## src/rtl/ctrl_pkg.sv

```systemverilog
// ctrl_pkg: shared types and defaults for the vector-multiplier step sequencer.
// Optional feature macro used by the controller: CTRL_STALL_CNT_EN.
package ctrl_pkg;

   // Sequencer phases: waiting for a start, stepping, finished and waiting to re-arm.
   typedef enum logic [1:0] {
      S_IDLE = 2'd0,
      S_RUN  = 2'd1,
      S_DONE = 2'd2
   } state_e;

   localparam int CNT_W_DEF      = 5;
   localparam int MAX_STATES_DEF = 24;

   // All-ones code of the given width; used as the not-running sentinel on state_count.
   function automatic int unsigned idle_code(input int unsigned width);
      return (32'd1 << width) - 32'd1;
   endfunction

endpackage

```

## src/rtl/ctrl_sat_counter.sv

```systemverilog
// ctrl_sat_counter: saturating up-counter with synchronous clear.
// Instantiated by ctrl_seq_controller only when CTRL_STALL_CNT_EN is defined.
module ctrl_sat_counter #(
   parameter int WIDTH = 16
) (
   input  logic             clk,
   input  logic             rstn,
   input  logic             inc,
   input  logic             clr,
   output logic [WIDTH-1:0] count
);

   logic [WIDTH-1:0] count_q;

   // Count increments, sticking at all-ones; clear has priority over increment.
   always_ff @(posedge clk) begin
      if (!rstn) begin
         count_q <= '0;
      end else if (clr) begin
         count_q <= '0;
      end else if (inc && (count_q != '1)) begin
         count_q <= count_q + 1'b1;
      end
   end

   assign count = count_q;

endmodule

```

## src/rtl/ctrl_seq_controller.sv

```systemverilog
// ctrl_seq_controller: step sequencer issuing state_count 0..last, one step per
// non-stalled cycle, with run-time length, one-shot or loop mode, stall and abort.
// Optional feature macro: CTRL_STALL_CNT_EN adds a saturating stall_cycles output.
//
// Handshake: start is a request sampled only in IDLE or DONE; it is accepted on
// the edge where it is seen high (and abort is low), and index 0 appears right
// after that edge. Completion is signalled by end_signal (level, held in DONE
// until the next accepted start or an abort) plus a one-cycle done_pulse on
// entry to DONE. start in RUN is ignored; abort always wins over start.
module ctrl_seq_controller
   import ctrl_pkg::*;
#(
   parameter int CNT_W      = CNT_W_DEF,
   parameter int MAX_STATES = MAX_STATES_DEF
) (
   input  logic             clk,
   input  logic             rstn,
   input  logic             start,
   input  logic [CNT_W-1:0] cfg_last,
   input  logic             loop_mode,
   input  logic             stall,
   input  logic             abort,
   output logic [CNT_W-1:0] state_count,
   output logic             busy,
   output logic             end_signal,
   output logic             done_pulse,
   output logic             wrap_pulse,
`ifdef CTRL_STALL_CNT_EN
   output logic [15:0]      stall_cycles,
`endif
   output logic [1:0]       dbg_state
);

   // Sequence length must fit below the sentinel code.
   if ((MAX_STATES < 1) || (MAX_STATES > (2 ** CNT_W) - 1)) begin : g_param_check
      $error("ctrl_seq_controller: MAX_STATES must be in 1 .. 2**CNT_W-1");
   end

   localparam logic [CNT_W-1:0] IDLE_CODE = CNT_W'(idle_code(CNT_W));
   localparam logic [CNT_W-1:0] LAST_MAX  = CNT_W'(MAX_STATES - 1);

   state_e           state_q;
   logic [CNT_W-1:0] cnt_q;
   logic [CNT_W-1:0] last_q;
   logic [CNT_W-1:0] last_d;
   logic             loop_q;
   logic             busy_q;
   logic             end_q;
   logic             done_q;
   logic             wrap_q;
   logic             start_ok;

   // Requested last index clamped to the longest supported sequence.
   assign last_d   = (cfg_last > LAST_MAX) ? LAST_MAX : cfg_last;

   // A start is taken only from IDLE/DONE and only when not overridden by abort.
   assign start_ok = start && !abort && (state_q != S_RUN);

   // Sequencer FSM and step counter; all outputs registered, pulses default low.
   always_ff @(posedge clk) begin
      done_q <= 1'b0;
      wrap_q <= 1'b0;
      if (!rstn) begin
         state_q <= S_IDLE;
         cnt_q   <= IDLE_CODE;
         last_q  <= '0;
         loop_q  <= 1'b0;
         busy_q  <= 1'b0;
         end_q   <= 1'b0;
      end else if (abort) begin
         state_q <= S_IDLE;
         cnt_q   <= IDLE_CODE;
         busy_q  <= 1'b0;
         end_q   <= 1'b0;
      end else begin
         case (state_q)
            S_IDLE, S_DONE: begin
               if (start) begin
                  state_q <= S_RUN;
                  cnt_q   <= '0;
                  last_q  <= last_d;
                  loop_q  <= loop_mode;
                  busy_q  <= 1'b1;
                  end_q   <= 1'b0;
               end
            end
            S_RUN: begin
               if (!stall) begin
                  if (cnt_q != last_q) begin
                     cnt_q <= cnt_q + 1'b1;
                  end else if (loop_q) begin
                     cnt_q  <= '0;
                     wrap_q <= 1'b1;
                  end else begin
                     state_q <= S_DONE;
                     cnt_q   <= IDLE_CODE;
                     busy_q  <= 1'b0;
                     end_q   <= 1'b1;
                     done_q  <= 1'b1;
                  end
               end
            end
            default: begin
               state_q <= S_IDLE;
               cnt_q   <= IDLE_CODE;
               busy_q  <= 1'b0;
               end_q   <= 1'b0;
            end
         endcase
      end
   end

   assign state_count = cnt_q;
   assign busy        = busy_q;
   assign end_signal  = end_q;
   assign done_pulse  = done_q;
   assign wrap_pulse  = wrap_q;
   assign dbg_state   = state_q;

`ifdef CTRL_STALL_CNT_EN
   // Stalled RUN cycles of the current sequence; restarts on each accepted start.
   ctrl_sat_counter #(
      .WIDTH (16)
   ) u_stall_cnt (
      .clk   (clk),
      .rstn  (rstn),
      .inc   (busy_q && stall && !abort),
      .clr   (start_ok),
      .count (stall_cycles)
   );
`else
   // Stall statistics not built in this configuration.
`endif

endmodule

```

## config.mk

```make
export PLATFORM = asap7
export DESIGN_NAME = ctrl_seq_controller
export DESIGN_NICKNAME = d
export VERILOG_FILES = /design/src/rtl/ctrl_pkg.sv /design/src/rtl/ctrl_sat_counter.sv /design/src/rtl/ctrl_seq_controller.sv
export SDC_FILE = /design/constraint.sdc
export NUM_CORES = 1
export LEC_CHECK = 0
export BUFFER_PORTS_ARGS = -buffer_cell BUFx2_ASAP7_75t_R
export CORE_MARGIN = 1
export CORE_UTILIZATION = 40
export CORNER = WC
export CTS_BUF_LIST = BUFx8_ASAP7_75t_R
export DETAILED_ROUTE_END_ITERATION = 16
export GPL_ROUTABILITY_DRIVEN = 0
export GPL_TIMING_DRIVEN = 0
export PLACE_DENSITY = 0.74
export SETUP_SLACK_MARGIN = 2.0
export SYNTH_ARGS = -nofsm -noshare
export SYNTH_HDL_FRONTEND = slang
export SYNTH_SLANG_ARGS = --single-unit
```

## constraint.sdc

```tcl
# times in ps, capacitances in fF
create_clock -name clk -period 480 [get_ports clk]
set_input_delay 96 -clock clk [delete_from_list [all_inputs] [get_ports clk]]
set_output_delay 96 -clock clk [all_outputs]
set_load 10 [all_outputs]
```

==> metrics.txt <==
WP data arrival=427 ps; top_reg_cell synth=DFFHQNx1; Buf/Inv on CP=1; fin crit share=79.7%; CP Cell Sequence=XOR2x2 -> AO221x1 -> NOR3x1 -> AND4x1 -> AO32x1 -> BUFx2; Pwr Total=0.0000740 W; Slew @ Worst Pin=about 90 ps; clk root buf=BUFx8; DR WL/cell=1.23 um; unrepaired setup endpoints after global routing=no; cell taking the most area after synthesis=DFFHQNx1; startpoint types=flip-flop; port bufs=21; vias in the first global route=845; #FFs+latches synth=15; Max IR drop VDD=approximately 2.7 mV; PwrDens=4940 mW/mm2; Hold Crit Class=input pin to flip-flop; total track usage=4.58%; status=finished clean; boundary pin count=22; total negative slack=0 ps; compound-cell area share of the yosys netlist=between 20% and 30%; Relative slew margins=slightly above 70%; Final ANT Viol Nets=0; simple-gate share of the synthesized area=19.9%; Synth area leaders=DFFHQNx1 37%, AO21x1 8.2%, AO221x1 7.4%; ant diodes=0; slowest stage delay, CP=100 ps; setup bufs post-CTS=0; Yosys cell types=23; Via density=5.48; DR pass1 iterations=3; Layout Skew=2.01 ps; total gr overflow=0; Row Count=19; CTS resizes=0; Initial Util=approximately 43%; Die ar.=roughly 55 um2; Final Critical Period=between 300 and 400 ps; Top delay family on crit path=compound AO/OA/AOI/OAI gates; Final Hold Vio Count=0; Worst-Skew Late Latency=roughly 61 ps; layout cell share with drive strength beyond 1=a little under half; htree depth=1; cts hold-fix bufs=0; crit end category=flip-flop; share of the synthesized area in the top cell type=between 30% and 40%; syn nets=106; initial drt markers=15; NumNets Final=approximately 130; Core Util, Final=54.1%; clock buffer depth=2; Post-synth ARST share=0%; XOR/XNOR Fraction of Synth Area=around 5.4%; WL final=194 um; fill count=152; YS warnings=1; Max Cap Viol=0; final setup fails=0; first-pass GRT wire length=340 um; die span in y=approximately 7.4 um; synthesized cell area=approximately 12 um2; Die W=roughly 7.4 um; DRC Markers=0; largest family of logic cells by synthesized area=compound AO/OA/AOI/OAI gates; via count=866; CTS tree=done; area delta synth->final=27.2%; cells after synthesis=95; leakage power=about 180 nW; Setup CP Type=flip-flop to flip-flop; CTS Sinks=15; CP max FO=5; maximum clock rate=2610 MHz; Adder-Cell Fraction of Synth Area=0%; syn_area_per_cell=between 0.1 and 0.15 um2; sequential element share of the synthesized area=37.1%; cell with the most instances after synthesis=DFFHQNx1; largest net degree at the start of global routing=9; critical path's slowest cell=DFFHQNx1; detailed placement HPWL=166 um; number of CTS-inserted buffers=3; Commonest cells post-synth=15 x DFFHQNx1, 13 x INVx1, 11 x AO21x1; Req. time, crit path=around 520 ps; Clock transition at path regs=a little under 20 ps; area of the core=about 28 um2; Max Slew Vio Count=0
==> layout make-up <==
cell class	count	area, um2	share of cell area [%]
Clock inverter	1	0.0437	0.292
Sequential cell	15	4.37	29.2
Inverter	16	0.744	4.96
Multi-Input combinational cell	56	6.08	40.6
Buffer	8	0.583	3.89
Clock buffer	3	0.525	3.50
Tap cell	38	1.11	7.39
Timing Repair Buffer	21	1.53	10.2
==> metrics by stage <==
| step | cell area (um2) | hold WS, ps | setup slack, ps | std cells |
|---|---|---|---|---|
| 2_1_floorplan | 11.8 | 97.5 | 67.9 | 95 |
| 3_3_place_gp | 14.4 | 103 | 94.5 | 154 |
| 3_5_place_dp | 14.4 | 103 | 93.4 | 154 |
| 4_1_cts | 15.0 | 74.6 | 99.0 | 158 |
| 5_1_grt | 15.0 | 77.8 | 82.1 | 158 |
| 6_report | 15.0 | 74.2 | 97.6 | 158 |
==> worst min-delay path, cell delays in order <==
cell and delay (ps):
BUFx2 31, INVx1 16, AOI21x1 12
==> state kept, by name, summed over array words and instances, names as in the netlist <==
name	flops
loop_q	1
done_pulse	1
wrap_pulse	1
dbg_state	2
state_count	5
last_q	5
==> power by group <==
group	switching (W)	total (W)	internal, W
clock	0.00000929	0.0000262	0.0000169
combinational	0.00000815	0.0000155	0.00000721
sequential	0.00000134	0.0000323	0.0000309
total	0.0000188	0.0000740	0.0000550
==> routing by layer <==
layer	wire (um)	GRT usage, %	vias to the layer above
M1	-	-	370
M2	74	9.34	438
M3	92	8.79	45
M4	16	1.67	13
M5	10	2.66	0
M6	0	0	0
M7	0	0	-
==> worst paths after layout <==
kind,startpoint,to,slack (ps),depth (start not counted)
hold / removal,rstn,last_q[3]$_SDFFE_PN0P_,74,3
hold reg to reg,last_q[3]$_SDFFE_PN0P_,last_q[3]$_SDFFE_PN0P_,103,2
setup reg to reg,state_count[1]$_SDFFE_PP1P_,dbg_state[1]$_SDFFE_PP0P_,98,6
setup / recovery,state_count[1]$_SDFFE_PP1P_,dbg_state[1]$_SDFFE_PP0P_,98,6
==> kinds of logic (layout without fill, tap and decap cells) <==
family	after synthesis	count (layout)
xor+xnor	4	4
flops	15	15
buf+inv	24	49
compound gates	27	27
simple gates	25	25
==> layout by cell type, fill, tap and decap left out, drive strengths merged <==
cell    Yosys  final
OAI21       1      1
OA31        1      1
OR2         1      1
AND2        9      9
OR4         1      1
DFFHQN     15     15
AO21       11     11
OA21        1      1
OR3         3      3
XOR2        3      3
NOR3        1      1
AOI21       1      1
NAND2       3      3
AO32        1      1
OA211       5      5
AND5        1      1
XNOR2       1      1
INV        16     17
AO221       6      6
NOR2        4      4
BUF         8     32
AND4        2      2
(Power assumes the default switching activity.)
